Note: the PDK is modified. The flow below ran on ASAP7 with modified .lib files, in which the cells' delays, pin capacitances and power were randomly rescaled. The results are therefore not those of the original ASAP7. The other PDK files (.lef, .gds, wire RC) are unchanged.

**src/rtl/tonegen_pkg.sv**
```systemverilog
// Shared helpers and width derivations for the polyphonic tone generator.
package tonegen_pkg;

  localparam int unsigned TICK_DIV_DEFAULT = 16000;

  // Ceiling log2; clog2(1) == 0.
  function automatic int unsigned clog2(input int unsigned n);
    int unsigned r;
    r = 0;
    for (int unsigned i = 0; i < 32; i++) begin
      if ((64'(1) << i) < 64'(n)) r = i + 32'd1;
    end
    return r;
  endfunction

  // Counter/select width that never collapses to zero bits.
  function automatic int unsigned cw_of(input int unsigned n);
    return (clog2(n) < 1) ? 32'd1 : clog2(n);
  endfunction

  // Width able to hold a count of 0..n inclusive.
  function automatic int unsigned nw_of(input int unsigned n);
    return (clog2(n + 1) < 1) ? 32'd1 : clog2(n + 1);
  endfunction

endpackage

```
**src/rtl/tonegen_voice.sv**
```systemverilog
// One square-wave voice: half-period divider, toggle flop and tick-based note duration.
module tonegen_voice
  import tonegen_pkg::*;
#(
  parameter int unsigned DIV_WIDTH = 24,
  parameter int unsigned DUR_WIDTH = 16
) (
  input  logic                 clk,
  input  logic                 resetn,
  input  logic                 load,
  input  logic                 tick,
  input  logic [DIV_WIDTH-1:0] cfg_divider,
  input  logic [DUR_WIDTH-1:0] cfg_duration,
  output logic                 sq,
  output logic                 busy,
  output logic                 done
);

  logic [DIV_WIDTH-1:0] div_q, div_d;
  logic [DIV_WIDTH-1:0] phase_q, phase_d;
  logic [DUR_WIDTH-1:0] remain_q, remain_d;
  logic                 sq_q, sq_d;
  logic                 busy_q, busy_d;
  logic                 done_q, done_d;

  always_comb begin
    div_d    = div_q;
    phase_d  = phase_q;
    remain_d = remain_q;
    sq_d     = sq_q;
    done_d   = 1'b0;
    if (load) begin
      // A write always wins over a same-cycle expiry and restarts the waveform.
      div_d    = cfg_divider;
      remain_d = cfg_duration;
      phase_d  = '0;
      sq_d     = 1'b0;
    end else if (div_q != '0) begin
      if (phase_q == div_q - DIV_WIDTH'(1)) begin
        sq_d    = ~sq_q;
        phase_d = '0;
      end else begin
        phase_d = phase_q + DIV_WIDTH'(1);
      end
      if (tick && (remain_q != '0)) begin
        if (remain_q == DUR_WIDTH'(1)) begin
          remain_d = '0;
          div_d    = '0;
          phase_d  = '0;
          sq_d     = 1'b0;
          done_d   = 1'b1;
        end else begin
          remain_d = remain_q - DUR_WIDTH'(1);
        end
      end
    end else begin
      sq_d    = 1'b0;
      phase_d = '0;
    end
    busy_d = (div_d != '0);
  end

  always_ff @(posedge clk) begin
    if (!resetn) begin
      div_q    <= '0;
      phase_q  <= '0;
      remain_q <= '0;
      sq_q     <= 1'b0;
      busy_q   <= 1'b0;
      done_q   <= 1'b0;
    end else begin
      div_q    <= div_d;
      phase_q  <= phase_d;
      remain_q <= remain_d;
      sq_q     <= sq_d;
      busy_q   <= busy_d;
      done_q   <= done_d;
    end
  end

  assign sq   = sq_q;
  assign busy = busy_q;
  assign done = done_q;

endmodule

```
**src/rtl/tonegen_poly.sv**
```systemverilog
// Polyphonic square-wave generator: CHANNELS voices mixed onto one pin by a PWM ramp.
module tonegen_poly
  import tonegen_pkg::*;
#(
  parameter int unsigned CHANNELS  = 4,
  parameter int unsigned DIV_WIDTH = 24,
  parameter int unsigned DUR_WIDTH = 16,
  parameter int unsigned TICK_DIV  = TICK_DIV_DEFAULT
) (
  input  logic                          clk,
  input  logic                          resetn,
  input  logic                          cfg_we,
  input  logic [cw_of(CHANNELS)-1:0]    cfg_chan,
  input  logic [DIV_WIDTH-1:0]          cfg_divider,
  input  logic [DUR_WIDTH-1:0]          cfg_duration,
  output logic                          speaker,
  output logic [CHANNELS-1:0]           busy,
  output logic [CHANNELS-1:0]           done
);

  localparam int unsigned CW = cw_of(CHANNELS);
  localparam int unsigned NW = nw_of(CHANNELS);
  localparam int unsigned TW = cw_of(TICK_DIV);

  logic [TW-1:0]       tick_cnt_q, tick_cnt_d;
  logic [CW-1:0]       ramp_q, ramp_d;
  logic                speaker_q, speaker_d;
  logic                tick;
  logic [CHANNELS-1:0] load;
  logic [CHANNELS-1:0] sq_vec;
  logic [NW-1:0]       nhigh;

  // Channel decode; selects beyond CHANNELS-1 match no voice and are dropped.
  always_comb begin
    load = '0;
    for (int unsigned i = 0; i < CHANNELS; i++) begin
      load[i] = cfg_we && (cfg_chan == CW'(i));
    end
  end

  // Prescaler, ramp and popcount mixer.
  always_comb begin
    tick       = (tick_cnt_q == TW'(TICK_DIV - 1));
    tick_cnt_d = tick ? '0 : tick_cnt_q + TW'(1);
    ramp_d     = (ramp_q == CW'(CHANNELS - 1)) ? '0 : ramp_q + CW'(1);
    nhigh      = '0;
    for (int unsigned i = 0; i < CHANNELS; i++) begin
      nhigh = nhigh + NW'(sq_vec[i]);
    end
    speaker_d = (NW'(ramp_q) < nhigh);
  end

  always_ff @(posedge clk) begin
    if (!resetn) begin
      tick_cnt_q <= '0;
      ramp_q     <= '0;
      speaker_q  <= 1'b0;
    end else begin
      tick_cnt_q <= tick_cnt_d;
      ramp_q     <= ramp_d;
      speaker_q  <= speaker_d;
    end
  end

  for (genvar g = 0; g < CHANNELS; g++) begin : g_voice
    tonegen_voice #(
      .DIV_WIDTH (DIV_WIDTH),
      .DUR_WIDTH (DUR_WIDTH)
    ) u_voice (
      .clk          (clk),
      .resetn       (resetn),
      .load         (load[g]),
      .tick         (tick),
      .cfg_divider  (cfg_divider),
      .cfg_duration (cfg_duration),
      .sq           (sq_vec[g]),
      .busy         (busy[g]),
      .done         (done[g])
    );
  end

  assign speaker = speaker_q;

endmodule

```
**config.mk**
```make
export PLATFORM = asap7
export DESIGN_NAME = tonegen_poly
export DESIGN_NICKNAME = d
export VERILOG_FILES = /design/src/rtl/tonegen_pkg.sv /design/src/rtl/tonegen_voice.sv /design/src/rtl/tonegen_poly.sv
export SDC_FILE = /design/constraint.sdc
export NUM_CORES = 1
export LEC_CHECK = 0
export BUFFER_PORTS_ARGS = -buffer_cell BUFx2_ASAP7_75t_R
export CORE_AREA = 1.5 1.5 22.8 23
export CORNER = TC
export DETAILED_ROUTE_END_ITERATION = 8
export DIE_AREA = 0 0 24.3 24.5
export PLACE_DENSITY = 0.74
export SETUP_SLACK_MARGIN = 50.0
export SLEW_MARGIN = 5
export SYNTH_ARGS = -nofsm -noshare
export SYNTH_HDL_FRONTEND = slang
export SYNTH_SLANG_ARGS = --single-unit
export TC_NLDM_LIB_FILES = /design/modified/asap7sc7p5t_AO_RVT_TT_nldm_211120.lib /design/modified/asap7sc7p5t_INVBUF_RVT_TT_nldm_220122.lib /design/modified/asap7sc7p5t_OA_RVT_TT_nldm_211120.lib /design/modified/asap7sc7p5t_SIMPLE_RVT_TT_nldm_211120.lib /design/modified/asap7sc7p5t_SEQ_RVT_TT_nldm_220123.lib
export TNS_END_PERCENT = 50
```
**constraint.sdc**
```tcl
# times in ps, capacitances in fF
create_clock -name clk -period 510 [get_ports clk]
set_clock_uncertainty 20 [all_clocks]
set_input_delay 51 -clock clk [delete_from_list [all_inputs] [get_ports clk]]
set_output_delay 51 -clock clk [all_outputs]
set_load 1 [all_outputs]
```
**asap7_excerpts/config.mk**
```make
# Some lines of asap7/config.mk
# A value set with ?= is a default, which the design's own settings replace.
export DONT_USE_CELLS          = *x1p*_ASAP7* *xp*_ASAP7*
export DONT_USE_CELLS          += SDF* ICG*
export IO_PLACER_H             ?= M4
export IO_PLACER_V             ?= M5
export MIN_ROUTING_LAYER       ?= M2
export MIN_CLK_ROUTING_LAYER   ?= M4
export MAX_ROUTING_LAYER       ?= M7
```
**asap7_excerpts/tech.lef**
```lef
# Some lines of asap7/lef/asap7_tech_1x_201209.lef
LAYER M1
  TYPE ROUTING ;
  DIRECTION VERTICAL ;
  PITCH 0.036 ;
  WIDTH 0.018 ;
END M1
LAYER M2
  TYPE ROUTING ;
  DIRECTION HORIZONTAL ;
  WIDTH 0.018 ;
  PITCH 0.045 0.036 ;
END M2
LAYER M3
  TYPE ROUTING ;
  DIRECTION VERTICAL ;
  PITCH 0.036 ;
  WIDTH 0.018 ;
END M3
LAYER M4
  TYPE ROUTING ;
  DIRECTION HORIZONTAL ;
  PITCH 0.048 ;
  WIDTH 0.024 ;
END M4
LAYER M5
  TYPE ROUTING ;
  DIRECTION VERTICAL ;
  PITCH 0.048 ;
  WIDTH 0.024 ;
END M5
LAYER M6
  TYPE ROUTING ;
  DIRECTION HORIZONTAL ;
  PITCH 0.064 ;
  WIDTH 0.032 ;
END M6
LAYER M7
  TYPE ROUTING ;
  DIRECTION VERTICAL ;
  PITCH 0.064 ;
  WIDTH 0.032 ;
  TYPE ROUTING ;
  DIRECTION VERTICAL ;
END M7
# Some lines of asap7/lef/asap7sc7p5t_28_R_1x_220121a.lef
SITE asap7sc7p5t
  CLASS CORE ;
  SIZE 0.054 BY 0.270 ;
END asap7sc7p5t
```
**asap7_excerpts/setRC.tcl**
```tcl
# Some lines of asap7/setRC.tcl
# Resistance in kohm and capacitance in fF, per um of wire. Final timing uses extracted values instead.
set_layer_rc -layer M2 -resistance 4.62311E-02 -capacitance 1.84542E-01
set_layer_rc -layer M3 -resistance 3.63251E-02 -capacitance 1.53955E-01
set_layer_rc -layer M4 -resistance 2.03083E-02 -capacitance 1.89434E-01
set_layer_rc -layer M5 -resistance 1.93005E-02 -capacitance 1.71593E-01
set_layer_rc -layer M6 -resistance 1.18619E-02 -capacitance 1.76146E-01
set_layer_rc -layer M7 -resistance 1.25311E-02 -capacitance 1.47030E-01
set_wire_rc -signal -resistance 3.23151E-02 -capacitance 1.73323E-01
set_wire_rc -clock -resistance 5.13971E-02 -capacitance 1.44549E-01
```
**asap7_excerpts/modified/cells.lib**
```liberty
/* modified .lib: these are not the original PDK's values */
/* Excerpt of the modified library that the flow read. It holds, for a selection of cell families,
   the type with the most instances after synthesis (run 1). It also covers part of the worst setup
   path after layout (run 1). Some of that path's arcs have their delay table, with only the index
   points near the path's slews and loads. Of an arc's conditions, only those that set its delay on
   the path are kept. Further tables are examples, with their first few index points only. All files
   have the units and conditions of the first. Everything else is left out. */
/* /design/modified/asap7sc7p5t_AO_RVT_TT_nldm_211120.lib (modified) */
library (asap7sc7p5t_AO_RVT_TT_nldm_211120) {
  delay_model : table_lookup;
  capacitive_load_unit (1,ff);
  leakage_power_unit : "1pW";
  time_unit : "1ps";
  voltage_unit : "1V";
  input_threshold_pct_fall : 50;
  input_threshold_pct_rise : 50;
  nom_voltage : 0.7;
  output_threshold_pct_fall : 50;
  output_threshold_pct_rise : 50;
  slew_lower_threshold_pct_fall : 10;
  slew_lower_threshold_pct_rise : 10;
  slew_upper_threshold_pct_fall : 90;
  slew_upper_threshold_pct_rise : 90;
  lu_table_template (delay_template_7x7_x1) {
    variable_1 : input_net_transition;
    variable_2 : total_output_net_capacitance;
  }
  cell (AO22x1_ASAP7_75t_R) {
    area : 0.13122;
    leakage_power () {
      value : 137.094;
    }
    pin (Y) {
      direction : output;
      function : "(A1 * A2) + (B1 * B2)";
      timing () {
        related_pin : "A1";
        timing_sense : positive_unate;
        timing_type : combinational;
        cell_rise (delay_template_7x7_x1) {
          index_1 ("5, 10, 20");
          index_2 ("0.72, 1.44, 2.88");
          values ( \
            "21.0528, 24.648, 30.9269", \
            "22.2389, 25.8314, 32.1103", \
            "24.5512, 28.1355, 34.4173" \
          );
        }
      }
    }
    pin (A1) {
      direction : input;
      capacitance : 0.447943;
      rise_capacitance : 0.447943;
      fall_capacitance : 0.447283;
    }
    pin (A2) {
      direction : input;
      capacitance : 0.490291;
      rise_capacitance : 0.485111;
      fall_capacitance : 0.490291;
    }
    pin (B1) {
      direction : input;
      capacitance : 0.476318;
      rise_capacitance : 0.476318;
      fall_capacitance : 0.469907;
    }
    pin (B2) {
      direction : input;
      capacitance : 0.50813;
      rise_capacitance : 0.50813;
      fall_capacitance : 0.507887;
    }
  }
}
/* /design/modified/asap7sc7p5t_INVBUF_RVT_TT_nldm_220122.lib (modified) */
library (asap7sc7p5t_INVBUF_RVT_TT_nldm_211120) {
  lu_table_template (delay_template_7x7_x1) {
    variable_1 : input_net_transition;
    variable_2 : total_output_net_capacitance;
  }
  cell (BUFx2_ASAP7_75t_R) {
    area : 0.0729;
    leakage_power () {
      value : 261.938;
    }
    pin (Y) {
      direction : output;
      function : "A";
      timing () {
        related_pin : "A";
        timing_sense : positive_unate;
        timing_type : combinational;
        cell_rise (delay_template_7x7_x1) {
          index_1 ("5, 10");
          index_2 ("1.44, 2.88");
          values ( \
            "15.4252, 18.4452", \
            "17.0444, 20.001" \
          );
        }
      }
    }
    pin (A) {
      direction : input;
      capacitance : 0.523593;
      rise_capacitance : 0.523593;
      fall_capacitance : 0.523545;
    }
  }
  cell (INVx1_ASAP7_75t_R) {
    area : 0.04374;
    leakage_power () {
      value : 61.9021;
    }
    pin (Y) {
      direction : output;
      function : "!A";
      timing () {
        related_pin : "A";
        timing_sense : negative_unate;
        timing_type : combinational;
        cell_rise (delay_template_7x7_x1) {
          index_1 ("5, 10");
          index_2 ("0.72, 1.44, 2.88");
          values ( \
            "5.87108, 8.36506, 13.2392", \
            "7.39446, 9.87351, 14.716" \
          );
        }
      }
    }
    pin (A) {
      direction : input;
      capacitance : 0.712917;
      rise_capacitance : 0.712917;
      fall_capacitance : 0.712594;
    }
  }
}
/* /design/modified/asap7sc7p5t_OA_RVT_TT_nldm_211120.lib (modified) */
library (asap7sc7p5t_OA_RVT_TT_nldm_211120) {
  lu_table_template (delay_template_7x7_x1) {
    variable_1 : input_net_transition;
    variable_2 : total_output_net_capacitance;
  }
  cell (OA21x2_ASAP7_75t_R) {
    area : 0.10206;
    leakage_power () {
      value : 421.438;
    }
    pin (Y) {
      direction : output;
      function : "(A1 * B) + (A2 * B)";
      timing () {
        related_pin : "A1";
        timing_sense : positive_unate;
        timing_type : combinational;
        cell_rise (delay_template_7x7_x1) {
          index_1 ("5, 10");
          index_2 ("1.44, 2.88");
          values ( \
            "21.4556, 25.207", \
            "23.0026, 26.7514" \
          );
        }
      }
    }
    pin (A1) {
      direction : input;
      capacitance : 0.721089;
      rise_capacitance : 0.711288;
      fall_capacitance : 0.721089;
    }
    pin (A2) {
      direction : input;
      capacitance : 0.760358;
      rise_capacitance : 0.759101;
      fall_capacitance : 0.760358;
    }
    pin (B) {
      direction : input;
      capacitance : 0.74445;
      rise_capacitance : 0.74445;
      fall_capacitance : 0.734644;
    }
  }
}
/* /design/modified/asap7sc7p5t_SIMPLE_RVT_TT_nldm_211120.lib (modified) */
library (asap7sc7p5t_SIMPLE_RVT_TT_nldm_211120) {
  lu_table_template (delay_template_7x7_x1) {
    variable_1 : input_net_transition;
    variable_2 : total_output_net_capacitance;
  }
  power_lut_template (power_template_7x7_x1) {
    variable_1 : input_transition_time;
    variable_2 : total_output_net_capacitance;
  }
  cell (AND2x2_ASAP7_75t_R) {
    area : 0.08748;
    pin (Y) {
      direction : output;
      function : "(A * B)";
      timing () {
        related_pin : "B";
        timing_sense : positive_unate;
        timing_type : combinational;
        cell_rise (delay_template_7x7_x1) {
          index_1 ("5, 10");
          index_2 ("1.44, 2.88");
          values ( \
            "13.7651, 16.3298", \
            "14.9398, 17.4997" \
          );
        }
      }
    }
    pin (A) {
      direction : input;
      capacitance : 0.628324;
      rise_capacitance : 0.628324;
      fall_capacitance : 0.611134;
    }
    pin (B) {
      direction : input;
      capacitance : 0.684219;
      rise_capacitance : 0.683832;
      fall_capacitance : 0.684219;
    }
  }
  cell (AND3x1_ASAP7_75t_R) {
    area : 0.08748;
    leakage_power () {
      value : 117.889;
    }
    pin (Y) {
      direction : output;
      function : "(A * B * C)";
      internal_power () {
        related_pin : "C";
        rise_power (power_template_7x7_x1) {
          index_1 ("5, 10, 20");
          index_2 ("0.72, 1.44, 2.88");
          values ( \
            "0.0509594, 0.0531823, 0.0555716", \
            "0.0492836, 0.0514047, 0.0538083", \
            "0.0468132, 0.0487376, 0.0499315" \
          );
        }
      }
    }
    pin (A) {
      direction : input;
      capacitance : 0.766682;
      rise_capacitance : 0.765833;
      fall_capacitance : 0.766682;
    }
    pin (B) {
      direction : input;
      capacitance : 0.71892;
      rise_capacitance : 0.71892;
      fall_capacitance : 0.703431;
    }
    pin (C) {
      direction : input;
      capacitance : 0.717977;
      rise_capacitance : 0.717977;
      fall_capacitance : 0.70106;
    }
  }
  cell (MAJx2_ASAP7_75t_R) {
    area : 0.13122;
    leakage_power () {
      value : 436.543;
    }
    pin (Y) {
      direction : output;
      function : "(A * B) + (A * C) + (B * C)";
      timing () {
        related_pin : "A";
        timing_sense : positive_unate;
        timing_type : combinational;
        cell_rise (delay_template_7x7_x1) {
          index_1 ("5, 10");
          index_2 ("1.44, 2.88");
          values ( \
            "28.5665, 33.6356", \
            "30.5111, 35.57" \
          );
        }
      }
    }
    pin (A) {
      direction : input;
      capacitance : 0.717142;
      rise_capacitance : 0.716705;
      fall_capacitance : 0.717142;
    }
    pin (B) {
      direction : input;
      capacitance : 1.35325;
      rise_capacitance : 1.34252;
      fall_capacitance : 1.35325;
    }
    pin (C) {
      direction : input;
      capacitance : 1.15081;
      rise_capacitance : 1.15081;
      fall_capacitance : 1.14981;
    }
  }
  cell (NAND2x1_ASAP7_75t_R) {
    area : 0.08748;
    leakage_power () {
      value : 127.73;
    }
    pin (Y) {
      direction : output;
      function : "(!A) + (!B)";
      timing () {
        related_pin : "A";
        timing_sense : negative_unate;
        timing_type : combinational;
        cell_rise (delay_template_7x7_x1) {
          index_1 ("5, 10, 20");
          index_2 ("0.72, 1.44");
          values ( \
            "9.96202, 12.8076", \
            "11.6088, 14.5478", \
            "15.1207, 18.0043" \
          );
        }
      }
    }
    pin (A) {
      direction : input;
      capacitance : 1.0595;
      rise_capacitance : 1.0595;
      fall_capacitance : 1.02075;
    }
    pin (B) {
      direction : input;
      capacitance : 1.05965;
      rise_capacitance : 1.05806;
      fall_capacitance : 1.05965;
    }
  }
  cell (NOR2x1_ASAP7_75t_R) {
    area : 0.08748;
    leakage_power () {
      value : 101.758;
    }
    pin (Y) {
      direction : output;
      function : "(!A * !B)";
      timing () {
        related_pin : "A";
        timing_sense : negative_unate;
        timing_type : combinational;
        cell_rise (delay_template_7x7_x1) {
          index_1 ("5, 10, 20");
          index_2 ("0.72, 1.44, 2.88");
          values ( \
            "8.73638, 11.3774, 16.5801", \
            "10.1517, 12.8136, 18.0434", \
            "12.3989, 15.3609, 20.6188" \
          );
        }
      }
    }
    pin (A) {
      direction : input;
      capacitance : 1.1816;
      rise_capacitance : 1.13722;
      fall_capacitance : 1.1816;
    }
    pin (B) {
      direction : input;
      capacitance : 1.20027;
      rise_capacitance : 1.20027;
      fall_capacitance : 1.19736;
    }
  }
  cell (OR2x2_ASAP7_75t_R) {
    area : 0.08748;
    pin (Y) {
      direction : output;
      function : "(A) + (B)";
      timing () {
        related_pin : "B";
        timing_sense : positive_unate;
        timing_type : combinational;
        cell_fall (delay_template_7x7_x1) {
          index_1 ("20, 40");
          index_2 ("1.44, 2.88, 5.76");
          values ( \
            "30.6003, 34.4356, 40.8187", \
            "37.258, 41.1509, 47.5665" \
          );
        }
      }
    }
    pin (A) {
      direction : input;
      capacitance : 0.668866;
      rise_capacitance : 0.654005;
      fall_capacitance : 0.668866;
    }
    pin (B) {
      direction : input;
      capacitance : 0.687408;
      rise_capacitance : 0.687408;
      fall_capacitance : 0.685818;
    }
  }
  cell (OR3x1_ASAP7_75t_R) {
    area : 0.08748;
    leakage_power () {
      value : 220.294;
    }
    pin (Y) {
      direction : output;
      function : "(A) + (B) + (C)";
    }
    pin (A) {
      direction : input;
      capacitance : 0.780792;
      rise_capacitance : 0.780792;
      fall_capacitance : 0.778024;
    }
    pin (B) {
      direction : input;
      capacitance : 0.730042;
      rise_capacitance : 0.715101;
      fall_capacitance : 0.730042;
    }
    pin (C) {
      direction : input;
      capacitance : 0.730419;
      rise_capacitance : 0.714084;
      fall_capacitance : 0.730419;
    }
  }
  cell (OR4x1_ASAP7_75t_R) {
    area : 0.10206;
    pin (Y) {
      direction : output;
      function : "(A) + (B) + (C) + (D)";
      timing () {
        related_pin : "C";
        timing_sense : positive_unate;
        timing_type : combinational;
        cell_fall (delay_template_7x7_x1) {
          index_1 ("20, 40");
          index_2 ("2.88, 5.76");
          values ( \
            "55.6847, 68.0553", \
            "59.9794, 72.3252" \
          );
        }
      }
    }
    pin (A) {
      direction : input;
      capacitance : 0.786951;
      rise_capacitance : 0.786951;
      fall_capacitance : 0.782097;
    }
    pin (B) {
      direction : input;
      capacitance : 0.728449;
      rise_capacitance : 0.714218;
      fall_capacitance : 0.728449;
    }
    pin (C) {
      direction : input;
      capacitance : 0.723066;
      rise_capacitance : 0.708878;
      fall_capacitance : 0.723066;
    }
    pin (D) {
      direction : input;
      capacitance : 0.748746;
      rise_capacitance : 0.732325;
      fall_capacitance : 0.748746;
    }
  }
  cell (OR5x1_ASAP7_75t_R) {
    area : 0.11664;
    pin (Y) {
      direction : output;
      function : "(A) + (B) + (C) + (D) + (E)";
      timing () {
        related_pin : "D";
        timing_sense : positive_unate;
        timing_type : combinational;
        cell_fall (delay_template_7x7_x1) {
          index_1 ("20, 40, 80");
          index_2 ("1.44, 2.88");
          values ( \
            "58.6573, 66.8097", \
            "62.6473, 70.7757", \
            "68.8925, 77.2094" \
          );
        }
      }
    }
    pin (A) {
      direction : input;
      capacitance : 0.681993;
      rise_capacitance : 0.681993;
      fall_capacitance : 0.680192;
    }
    pin (B) {
      direction : input;
      capacitance : 0.61996;
      rise_capacitance : 0.604766;
      fall_capacitance : 0.61996;
    }
    pin (C) {
      direction : input;
      capacitance : 0.617768;
      rise_capacitance : 0.602138;
      fall_capacitance : 0.617768;
    }
    pin (D) {
      direction : input;
      capacitance : 0.6186;
      rise_capacitance : 0.603294;
      fall_capacitance : 0.6186;
    }
    pin (E) {
      direction : input;
      capacitance : 0.667846;
      rise_capacitance : 0.651432;
      fall_capacitance : 0.667846;
    }
  }
  cell (XNOR2x2_ASAP7_75t_R) {
    area : 0.16038;
    leakage_power () {
      value : 364.267;
    }
    pin (Y) {
      direction : output;
      function : "(A * B) + (!A * !B)";
      internal_power () {
        related_pin : "B";
        when : "!A";
        rise_power (power_template_7x7_x1) {
          index_1 ("5, 10, 20");
          index_2 ("1.44, 2.88");
          values ( \
            "0.293815, 0.298517", \
            "0.291439, 0.295947", \
            "0.287941, 0.292449" \
          );
        }
      }
    }
    pin (A) {
      direction : input;
      capacitance : 1.10883;
      rise_capacitance : 1.10397;
      fall_capacitance : 1.10883;
    }
    pin (B) {
      direction : input;
      capacitance : 1.072;
      rise_capacitance : 1.072;
      fall_capacitance : 0.952778;
    }
  }
  cell (XOR2x2_ASAP7_75t_R) {
    area : 0.16038;
    pin (Y) {
      direction : output;
      function : "(A * !B) + (!A * B)";
      timing () {
        related_pin : "B";
        timing_sense : negative_unate;
        timing_type : combinational;
        when : "A";
        cell_rise (delay_template_7x7_x1) {
          index_1 ("10, 20");
          index_2 ("1.44, 2.88");
          values ( \
            "25.3634, 28.1685", \
            "27.9272, 30.7318" \
          );
        }
      }
    }
    pin (A) {
      direction : input;
      capacitance : 1.04975;
      rise_capacitance : 0.956628;
      fall_capacitance : 1.04975;
    }
    pin (B) {
      direction : input;
      capacitance : 1.10812;
      rise_capacitance : 1.10812;
      fall_capacitance : 1.09934;
    }
  }
}
/* /design/modified/asap7sc7p5t_SEQ_RVT_TT_nldm_220123.lib (modified) */
library (asap7sc7p5t_SEQ_RVT_TT_nldm_220123) {
  lu_table_template (delay_template_7x7) {
    variable_1 : input_net_transition;
    variable_2 : total_output_net_capacitance;
  }
  power_lut_template (passive_power_template_7x1) {
    variable_1 : input_transition_time;
  }
  cell (DFFHQNx1_ASAP7_75t_R) {
    area : 0.2916;
    leakage_power () {
      value : 328.524;
    }
    pin (QN) {
      direction : output;
      function : "IQN";
    }
    pin (CLK) {
      direction : input;
      capacitance : 0.446252;
      rise_capacitance : 0.445999;
      fall_capacitance : 0.446252;
      internal_power () {
        when : "(!D * !QN)";
        fall_power (passive_power_template_7x1) {
          index_1 ("5, 10");
          values ( \
            "0.31561, 0.313723" \
          );
        }
      }
    }
    pin (D) {
      direction : input;
      capacitance : 0.525293;
      rise_capacitance : 0.525293;
      fall_capacitance : 0.522364;
    }
    ff (IQN,IQNN) {
      clocked_on : "CLK";
      next_state : "!D";
    }
  }
  cell (DFFHQNx2_ASAP7_75t_R) {
    area : 0.30618;
    pin (QN) {
      direction : output;
      function : "IQN";
      timing () {
        related_pin : "CLK";
        timing_sense : non_unate;
        timing_type : rising_edge;
        cell_fall (delay_template_7x7) {
          index_1 ("5, 10, 20");
          index_2 ("5.76, 11.52");
          values ( \
            "53.5677, 63.7258", \
            "54.8621, 65.0214", \
            "57.3093, 67.4692" \
          );
        }
      }
    }
    pin (CLK) {
      direction : input;
      capacitance : 0.446367;
      rise_capacitance : 0.446367;
      fall_capacitance : 0.446045;
    }
    pin (D) {
      direction : input;
      capacitance : 0.525487;
      rise_capacitance : 0.525487;
      fall_capacitance : 0.522522;
    }
    ff (IQN,IQNN) {
      clocked_on : "CLK";
      next_state : "!D";
    }
  }
}
```
The following results are with the modified .lib, not the original.
* Word level (Yosys, flattened, before mapping)
Cells that the tools add are included.
Storage, ports and cells: register bits 285, bits of input ports 45, output and inout bits 9, logic and storage cells 174
Operators by class: add/sub/neg operators 17, order comparisons 1, eq/ne operators 13, multiplexer cells 60, bitwise operators 13, reduce and logical (&&, ||, !) cells 43
Operators with widths (number):
- 2-to-1 mux 24 bit | 28
- 2-to-1 mux 16 bit | 16
- nonzero test 24 bit | 8
- adder 24 x 1 -> 24 bit, second input constant | 4
- equality test 24 bit | 4
- subtractor 24 x 1 -> 24 bit, second input constant | 4
- equality test 16 x 1 -> 1 bit, second input constant | 4
- nonzero test 16 bit | 4
- subtractor 16 x 1 -> 16 bit, second input constant | 4
- 2-to-1 mux 1 bit | 16
- nonzero test 2 bit | 8
- OR reduction 4 bit | 4
- adder 14 x 1 -> 14 bit, second input constant | 1
- equality test 14 bit, second input constant | 1
- NOT 1 bit | 13
- OR reduction 3 bit | 4
- logical AND 1 bit | 8
- AND reduction 2 bit | 4
- equality test 2 bit, second input constant | 3
- OR reduction 2 bit | 2
- adder 2 x 1 -> 3 bit | 1
- adder 3 x 1 -> 3 bit | 1
- < comparator 2 x 3 -> 1 bit | 1
- adder 1 x 1 -> 2 bit | 1
- 3 further kinds | 3

* Logic depth before layout (Yosys ltp)
Gate-level depths: netlist (run 1).
depth in word-level cells 6, gate-level depth with buffers 13, mapped depth without buffers 8

* Cells and area by module
Synthesis (run 1) repeated with hierarchy kept, for this count alone.
Second synthesis, totals: cells, all modules 2018, area total of the unflattened synthesis 260.574 um^2
Modules (own cells, without submodules):
- tonegen_voice at g_voice[0].u_voice ... | times used 3, cells each 489, area each 63.044 um^2, sequential area each 19.537 um^2
- tonegen_voice at g_voice[3].u_voice | times used 1, cells each 472, area each 60.390 um^2, sequential area each 19.537 um^2
- tonegen_poly | times used 1, cells each 79, area each 11.052 um^2, sequential area each 4.957 um^2

* Worst setup path before layout (run 1)
Ideal clock, no wire load.
path type reg-to-reg, from reg g_voice[2].u_voice.phase_q[1], to reg g_voice[2].u_voice.phase_q[23], setup time 8.4 ps, data arrival time 494.4 ps, required time 481.6 ps, setup slack -12.9 ps, stages on the path, launching flop included 10, buffers on the path 1, period minus slack after synthesis 522.9 ps, path through DFFHQNx1 BUFx6f OR5x1 OR5x2 OR4x2 OR5x2 OR4x2 OR3x1 XOR2x2 AND2x4
On the way: cells in the longest elaborated chain, start to end 4, elaborated cells on any way between the ends 5, classes of those cells 1 x add/sub; 1 x eq/ne; 3 x mux
Ends and longest elaborated chain:
- from (decl) | line tonegen_voice.sv:20 | logic [DIV_WIDTH-1:0] phase_q, phase_d;
- from (signal assigned) | line tonegen_voice.sv:73 | phase_q <= phase_d;
- adder 24 x 1 -> 24 bit / equality test 24 bit (equally long branches) | line tonegen_voice.sv:43, tonegen_voice.sv:39
- 2-to-1 mux 24 bit (*) | line tonegen_voice.sv:39 | if (phase_q == div_q - DIV_WIDTH'(1)) begin
- 2-to-1 mux 24 bit | line tonegen_voice.sv:46 | if (remain_q == DUR_WIDTH'(1)) begin
- 2-to-1 mux 24 bit (*) | line tonegen_voice.sv:45 | if (tick && (remain_q != '0)) begin
Every way passes the cells marked *; elsewhere a longest branch is shown, timed or not. A chain may end at the register's enable or synchronous reset.

* Worst setup path in the final report (run 1)
from reg g_voice[1].u_voice.phase_q[0], to reg g_voice[1].u_voice.phase_q[23]
On the way: cells in the longest elaborated chain, start to end 4, elaborated cells on any way between the ends 5, classes of those cells 1 x add/sub; 1 x eq/ne; 3 x mux
Ends and longest elaborated chain (line):
- from (decl) | tonegen_voice.sv:20
- from (signal assigned) | tonegen_voice.sv:73
- adder 24 x 1 -> 24 bit / equality test 24 bit (equally long branches) | tonegen_voice.sv:43, tonegen_voice.sv:39
- 2-to-1 mux 24 bit (*) | tonegen_voice.sv:39
- 2-to-1 mux 24 bit | tonegen_voice.sv:46
- 2-to-1 mux 24 bit (*) | tonegen_voice.sv:45
Marked as above.

* The excerpt's cells in the synthesized netlist (run 1)
Cells by type:
- DFFHQNx1 | number 285, area of all instances 83.106 um^2
- AND3x1 | number 212, area of all instances 18.546 um^2
- AND2x2 | number 186, area of all instances 16.271 um^2
- BUFx2 | number 137, area of all instances 9.987 um^2
- XNOR2x2 | number 134, area of all instances 21.491 um^2
- INVx1 | number 120, area of all instances 5.249 um^2
- NAND2x1 | number 103, area of all instances 9.010 um^2
- OR3x1 | number 95, area of all instances 8.311 um^2
- XOR2x2 | number 78, area of all instances 12.510 um^2
- AO22x1 | number 66, area of all instances 8.661 um^2
- OA21x2 | number 48, area of all instances 4.899 um^2
- NOR2x1 | number 36, area of all instances 3.149 um^2
- OR2x2 | number 36, area of all instances 3.149 um^2
- OR4x1 | number 30, area of all instances 3.062 um^2
- OR5x1 | number 15, area of all instances 1.750 um^2
- MAJx2 | number 3, area of all instances 0.394 um^2
- other types (21) | number 323, area of all instances 36.844 um^2
- all cells | number 1907, area of all instances 246.387 um^2

* Worst setup path after layout (run 1), arc by arc
With extracted wires. A load is pins plus wire; the timer also models wire resistance, so a delay can differ from the table's value at that load.
Launch: path type reg-to-reg, clock arrival at the launching flip-flop 79.1 ps
Arcs:
- DFFHQNx2 | timing arc CLK->QN, transitions rise->fall, wire delay to the input 0.0 ps, input slew 17.1 ps, output load 6.55 fF, arc delay 57.7 ps
- OR5x1 | timing arc B->Y, transitions fall->fall, wire delay to the input 0.6 ps, input slew 32.9 ps, output load 3.10 fF, arc delay 65.9 ps
- OR5x1 | timing arc D->Y, transitions fall->fall, wire delay to the input 0.5 ps, input slew 38.0 ps, output load 1.82 fF, arc delay 64.3 ps
- OR4x1 | timing arc C->Y, transitions fall->fall, wire delay to the input 0.2 ps, input slew 27.9 ps, output load 3.48 fF, arc delay 59.8 ps
- OR3x1 | timing arc C->Y, transitions fall->fall, wire delay to the input 0.3 ps, input slew 38.0 ps, output load 4.13 fF, arc delay 54.2 ps
- OR3x1 | timing arc C->Y, transitions fall->fall, wire delay to the input 0.3 ps, input slew 40.5 ps, output load 2.65 fF, arc delay 48.7 ps
- OR2x2 | timing arc B->Y, transitions fall->fall, wire delay to the input 0.2 ps, input slew 28.8 ps, output load 1.91 fF, arc delay 34.7 ps
- XOR2x2 | timing arc B->Y, transitions fall->rise, wire delay to the input 0.1 ps, input slew 14.8 ps, output load 0.75 fF, arc delay 25.3 ps
- AND2x2 | timing arc B->Y, transitions rise->rise, wire delay to the input 0.1 ps, input slew 7.1 ps, output load 0.59 fF, arc delay 12.7 ps
End of the path: data arrival time 504.7 ps, required time 557.4 ps, setup slack 52.7 ps

The following results are with the modified .lib, not the original.
==> summary.md, run 1 <==
| Metric | Value |
|---|---|
| Avg Inst Size Synth | 0.129 sq um |
| Area leader, netlist | DFFHQNx1 |
| Pin count of the biggest net entering global routing | 84 |
| Wl on M2 | 2020 um |
| Min cycle time layout | 457 ps |
| Synth top cells by count | 285 x DFFHQNx1, 212 x AND3x1, 186 x AND2x2 |
| Worst hold margin | 0.206 ps |
| Die H | 24.5 um |
| CTS tree | built |
| Setup crit end kind | register |
| Fillers | 2,287 |
| RSZ-0062 raised after global routing | true |
| Setup_tns | 0 ps |
| Mapped cell area | 246 sq um |
| Routed wire per std cell | 2.45 um |
| PD cells | 4060 nW/um^2 |
| Leak | 0.377 uW |
| 1st-iter DRT viols | 342 |
| Die X | 24.3 um |
| IO buf count | 53 |
| Slew Limit Fails | 0 |
| Hold/Removal Path Class | primary input to register |
| Final Hold Viols | 0 |
| GRT Overall Usage | 0.0997 |
| Kind of critical path | register to register |
| DRT Wirelength | 5100 um |
| Nets | 1,962 |
| Net Sw Frac | 0.408 |
| # IOs | 54 |
| Max Cap Viol | 0 |
| Sink Count | 285 |
| Fmax | 2.19 GHz |
| Worst-path maximum fanout | 7 |
| # rows | 79 |
| Final Wtd Congestion | 0.590 |
| Switching power | 427 uW |
| Comb pwr share | 0.247 |
| Setup violators final | 0 |
| Slew HR | 0.437 |
| Synthesis-to-layout area growth | 4.69% |
| Post-synth top area share | 0.337 |
| Status | complete, no violations |
| Max VDD drop | 3460 uV |
| Die area | 595 sq um |
| Cell count after synthesis | 1,907 |
| H-tree depth | 1 |
| Clk pwr share | 0.361 |
| Root Buffer | BUFx8 |
| M4 wire length | 516 um |
| Ys flop type | DFFHQNx1 |
| Antenna Nets Post-Route | 0 |
| Period utilization | 0.897 |
| Vias | 17,100 |
| Share of cells above drive strength 1 | 0.350 |
| CTS Buf Count | 18 |
| Yosys reg bits | 285 |
| Core area | 454 sq um |
| DR vias/cell | 8.19 |
| Routed wl M3 | 2430 um |
| First-pass GRT wire length | 7810 um |
| ANT cells | 0 |
| Clk pin slew, worst setup/hold paths | 17 ps |
| Count leader, synth | DFFHQNx1 |
| DRC violations left | 0 |
| Unique masters post-synth | 37 |
| Critical Path RT | 557 ps |
| DRT Pass-1 Iters | 4 |
| Vias in the first global route | 15,000 |
| Share of power burned in registers | 0.392 |
| P_int | 619 uW |
| Worst path arrival time | 505 ps |
| Async set or reset register ratio after synthesis | 0 |
| Syn. warnings | 1 |
| Worst slew pin tran | 180 ps |
| Register area share after synthesis | 0.337 |
| Skew-Pair Late Insertion Delay | 79 ps |
| Hpwl dp | 3700 um |
| Area contributors post-synth | DFFHQNx1 34%, XNOR2x2 8.7%, AND3x1 7.5%, AND2x2 6.6%, XOR2x2 5.1% |
| Syn_nets | 1,953 |
| Starting Density | 0.543 |
| Setup crit start kind | register |
| GRT overflow | 0 |
| Clock Tree Buf Depth | 3 |
layer usage:
| layer | up-vias | global-route usage | part of all wire |
|---|---|---|---|
| M7 | - | 0 | 0 |
| M6 | 0 | 0 | 0 |
| M4 | 101 | 0.0229 | 0.10 |
| M3 | 938 | 0.199 | 0.48 |
| M2 | 9408 | 0.247 | 0.40 |
| M5 | 0 | 0.0167 | 0.025 |
| M1 | 6613 | - | - |
cell type report:
class	instances	area, sq um	area share
sequential	285	83.1	0.322
clock inverter	7	0.787	0.00305
tap	158	4.61	0.0179
multi-input combinational	1363	148	0.573
inverter	120	5.26	0.0204
clock buffer	23	6.20	0.0240
timing repair buffer	128	10.2	0.0394
cells in the final DEF, fill, tap and decap left out, types with 2 or more instances in the layout:
master	instances
DFFHQNx1	283
AND3x1	212
AND2x2	186
XNOR2x2	134
INVx1	119
NAND2x1	103
OR3x1	94
BUFx2	86
XOR2x2	78
AND4x1	72
AO22x1	66
AO21x1	62
AOI21x1	52
OA21x2	48
BUFx3	42
AND5x1	39
NOR2x1	36
OR2x2	36
OR4x1	30
OAI21x1	30
OA211x2	20
BUFx16f	17
AOI211x1	15
OR5x1	15
NOR3x1	8
NAND3x1	5
AO221x1	4
AO32x1	3
MAJx2	3
BUFx8	3
INVx3	3
BUFx6f	3
INVx2	2
OAI22x1	2
OR5x2	2
OR4x2	2
DFFHQNx2	2
sequential cells by signal, summed over array words and instances, names as in the netlist, 2 cells and up:
| name | flops |
|---|---|
| g_voice.u_voice.done | 4 |
| ramp_q | 2 |
| g_voice.u_voice.remain_q | 64 |
| g_voice.u_voice.busy | 4 |
| g_voice.u_voice.phase_q | 96 |
| g_voice.u_voice.div_q | 96 |
| g_voice.u_voice.sq | 4 |
| tick_cnt_q | 14 |
worst max-delay path: stages, from the launching register on:
cell and delay (ps):
DFFHQNx2 58, OR5x1 66, OR5x1 64, OR4x1 60, OR3x1 54, OR3x1 49
OR2x2 35, XOR2x2 25, AND2x2 13
worst paths after layout:
path / start / endpoint / slack (ps) / cells past startpoint
hold reg to reg: ramp_q[0]$_SDFF_PP0_ / ramp_q[0]$_SDFF_PP0_ / 30 / 1
setup / recovery: g_voice[1].u_voice.phase_q[0]$_SDFF_PP0_ / g_voice[1].u_voice.phase_q[23]$_SDFF_PP0_ / 53 / 8
hold / removal: cfg_duration[7] / g_voice[2].u_voice.remain_q[7]$_SDFFE_PN0P_ / 0.2 / 3
setup reg to reg: g_voice[1].u_voice.phase_q[0]$_SDFF_PP0_ / g_voice[1].u_voice.phase_q[23]$_SDFF_PP0_ / 53 / 8
power by group through the flow:
| stage | logic, uW | registers [uW] | clock network [uW] |
|---|---|---|---|
| final | 258 | 410 | 378 |
| after global routing | 271 | 411 | 400 |
| after CTS | 258 | 411 | 382 |
| after detailed placement | 254 | 421 | 0 |
| after global placement | 252 | 420 | 0 |
| after floorplan | 230 | 408 | 0 |
stage by stage:
stage | cells | util | area (sq um) | power, uW | setup WS, ps
after floorplan | 1907 | - | 246 | 638 | 2.01
after CTS | 2076 | 0.567 | 257 | 1050 | 45.2
after global routing | 2084 | 0.568 | 258 | 1080 | 46.2
final | 2084 | 0.568 | 258 | 1050 | 52.7
after global placement | 2010 | 0.545 | 248 | 672 | 27.2
after detailed placement | 2010 | 0.545 | 248 | 675 | 22.8
logic make-up (layout without fill, tap and decap cells):
logic type	Yosys count	in the layout	synth area share
xor+xnor	212	212	0.138
fa+ha+maj	4	4	0.00243
flops	285	285	0.337
simple gates	842	842	0.316
compound gates	305	305	0.143
buf+inv	259	278	0.0629
timing repair:
| item | CTS | global route |
|---|---|---|
| resized for setup | 0 | 3 |
| pin swaps | 3 | 6 |
| setup buffers | 5 | 8 |
| endpoints found under the hold margin | 66 | 0 |
| setup endpoints to repair | 3 | 5 |
| hold buffers | 31 | 0 |
(Power assumes the default switching activity.)
==> run 2: changes to the inputs <==
ABC_AREA = 1   (was default)
CORE_AREA = 1.5 1.5 24.9 25.1   (was 1.5 1.5 22.8 23)
DIE_AREA = 0 0 26.4 26.6   (was 0 0 24.3 24.5)
The following results are with the modified .lib, not the original.
==> summary.md, run 2 <==
| Metric | Value |
|---|---|
| Slew Limit Fails | 0 |
| # rows | 86 |
| ANT cells | 0 |
| Final core occ | 0.567 |
| Mapped cell area | 298 sq um |
| Top Registers | g_voice.u_voice.div_q x96, g_voice.u_voice.phase_q x96, g_voice.u_voice.remain_q x64 |
| DRC violations left | 0 |
| Die area | 702 sq um |
| DRT Pass-1 Iters | 4 |
| Area contributors post-synth | DFFHQNx1 28%, XOR2x2 11%, AND3x1 11%, AND2x2 9.7%, NOR2x1 6.8% |
| Max Used Layer | M6 |
| Setup crit end kind | register |
| RSZ-0062 raised after global routing | false |
| Root Buffer | BUFx8 |
| Synth top cells by count | 365 x AND3x1, 330 x AND2x2, 285 x DFFHQNx1 |
| Vias | 20,300 |
| Area after DPL | 298 sq um |
| Leak | 0.416 uW |
| Worst slew pin tran | 213 ps |
| Hpwl dp | 4560 um |
| Min cycle time layout | 387 ps |
| Synthesis-to-layout area growth | 3.27% |
| Fillers | 2,715 |
| Worst r2r path cells | 10 |
| Max Cap Viol | 0 |
| Syn_nets | 2,504 |
| Vias in the first global route | 18,600 |
| Kind of critical path | register to register |
| Die X | 26.4 um |
| M4 wire length | 576 um |
| Period utilization | 0.758 |
| Most frequent cells in the layout | 365 x AND3x1, 330 x AND2x2, 285 x DFFHQNx1 |
| Share of cells above drive strength 1 | 0.348 |
| Nets | 2,512 |
| Critical Path RT | 558 ps |
| Clk pin slew, worst setup/hold paths | 16 ps |
| Final Wtd Congestion | 0.577 |
| Register area share after synthesis | 0.279 |
| # IOs | 54 |
| Sink Count | 285 |
| Cell count after synthesis | 2,458 |
| Clock Tree Buf Depth | 3 |
| Async set or reset register ratio after synthesis | 0 |
| Wl on M2 | 2420 um |
| DR vias/cell | 7.66 |
| Antenna Nets Post-Route | 0 |
| CTS tree | built |
| Avg Inst Size Synth | 0.121 sq um |
| Hold depth | 4 |
| Post-synth top area share | 0.279 |
| Setup violators final | 0 |
| Skew-Pair Late Insertion Delay | 81 ps |
| Setup_tns | 0 ps |
| Slew HR | 0.336 |
| Fmax | 2.59 GHz |
| Unique masters post-synth | 43 |
| Pin count of the biggest net entering global routing | 67 |
| Postcts setup bufs | 0 |
| Routed wl M3 | 2970 um |
| GRT Overall Usage | 0.102 |
| Syn. warnings | 1 |
| Hold/Removal Path Class | primary input to register |
| PD cells | 4030 nW/um^2 |
| Core area | 543 sq um |
| Count leader, synth | AND3x1 |
| Worst-path maximum fanout | 20 |
| Yosys reg bits | 285 |
| 1st-iter DRT viols | 428 |
| DRT Wirelength | 6080 um |
| Worst reg2reg setup slack | 123 ps |
| Status | complete, no violations |
| Ys flop type | DFFHQNx1 |
| GRT overflow | 0 |
| First-pass GRT wire length | 9470 um |
| Worst hold margin | 2.89 ps |
| Setup crit start kind | register |
| Final Cell Area | 308 sq um |
| Die H | 26.6 um |
| Starting Density | 0.549 |
| Commonest non-fill, non-tap cell in the layout | AND3x1 |
| Worst path arrival time | 435 ps |
| IO buf count | 53 |
| Area leader, netlist | DFFHQNx1 |
| Final Hold Viols | 0 |
| H-tree depth | 1 |
| Routed wire per std cell | 2.29 um |
| Max VDD drop | 1890 uV |
| CTS Buf Count | 18 |
-- run 2: cell types whose count changed after synthesis, sizes merged, moves of 78 or more --
cell	before	now
AND2	187	337
NOR2	36	235
AND3	212	372
XOR2	78	205
OR3	95	17
INV	120	206
-- run 2: cells by family (layout without fill, tap and decap cells) --
group / Yosys count / count (layout) / synth area share
adders and majority gates: 2 / 2 / 0.00113
AOI/OAI and AO/OA: 320 / 320 / 0.122
buffers and inverters: 328 / 348 / 0.0665
and+or+nand+nor: 1243 / 1243 / 0.381
DFF: 285 / 285 / 0.279
xor gates and xnor gates: 280 / 280 / 0.151
-- run 2: path summary, 6_finish.rpt --
check / startpoint / endpoint
hold reg to reg: ramp_q[1]$_SDFF_PP0_ / ramp_q[1]$_SDFF_PP0_
setup reg to reg: g_voice[3].u_voice.div_q[0]$_SDFF_PN0_ / g_voice[3].u_voice.phase_q[8]$_SDFF_PP0_
setup / recovery: g_voice[3].u_voice.div_q[0]$_SDFF_PN0_ / g_voice[3].u_voice.phase_q[8]$_SDFF_PP0_
hold / removal: cfg_duration[13] / g_voice[2].u_voice.remain_q[13]$_SDFFE_PN0P_
-- run 2: through the flow --
stage	total power (uW)	setup slack, ps	cells
final	1240	123	2650
after global routing	1280	116	2650
after CTS	1240	131	2650
after detailed placement	854	121	2575
after global placement	849	123	2575
after floorplan	803	197	2458
-- run 2: critical path: stages (launching register included) --
cell,delay [ps]
DFFHQNx1,56
AND2x4,20
AND2x4,17
AND2x2,29
AND4x1,31
XOR2x2,25
OR2x2,28
AND2x2,15
AND3x1,12
NAND2x1,75
AND3x1,35
-- run 2: layout make-up --
type,count,area (sq um),area share
clock inverters,12,0.904,0.00294
clock buffers,20,5.98,0.0194
inverters,206,9.08,0.0295
multi-input cells,1845,195,0.634
well taps,172,5.02,0.0163
flip-flops and latches,285,83.1,0.270
repair buffers,110,8.57,0.0279
-- run 2: routing by layer --
| layer | global-route usage | vias to the layer above |
|---|---|---|
| M5 | 0.0123 | 2 |
| M2 | 0.248 | 11100 |
| M6 | 0.000960 | 0 |
| M3 | 0.209 | 1023 |
| M7 | 0 | - |
| M4 | 0.0213 | 80 |
| M1 | - | 8068 |
-- run 2: repair_timing --
action / in CTS / in global routing
hold buffers: 43 / 0
endpoints found under the hold margin: 95 / 0
resized for setup: 0 / 0
-- run 2: report_power, final --
part	internal (uW)	switching, uW
Combinational	160	278
Clock	142	247
Sequential	380	31.7
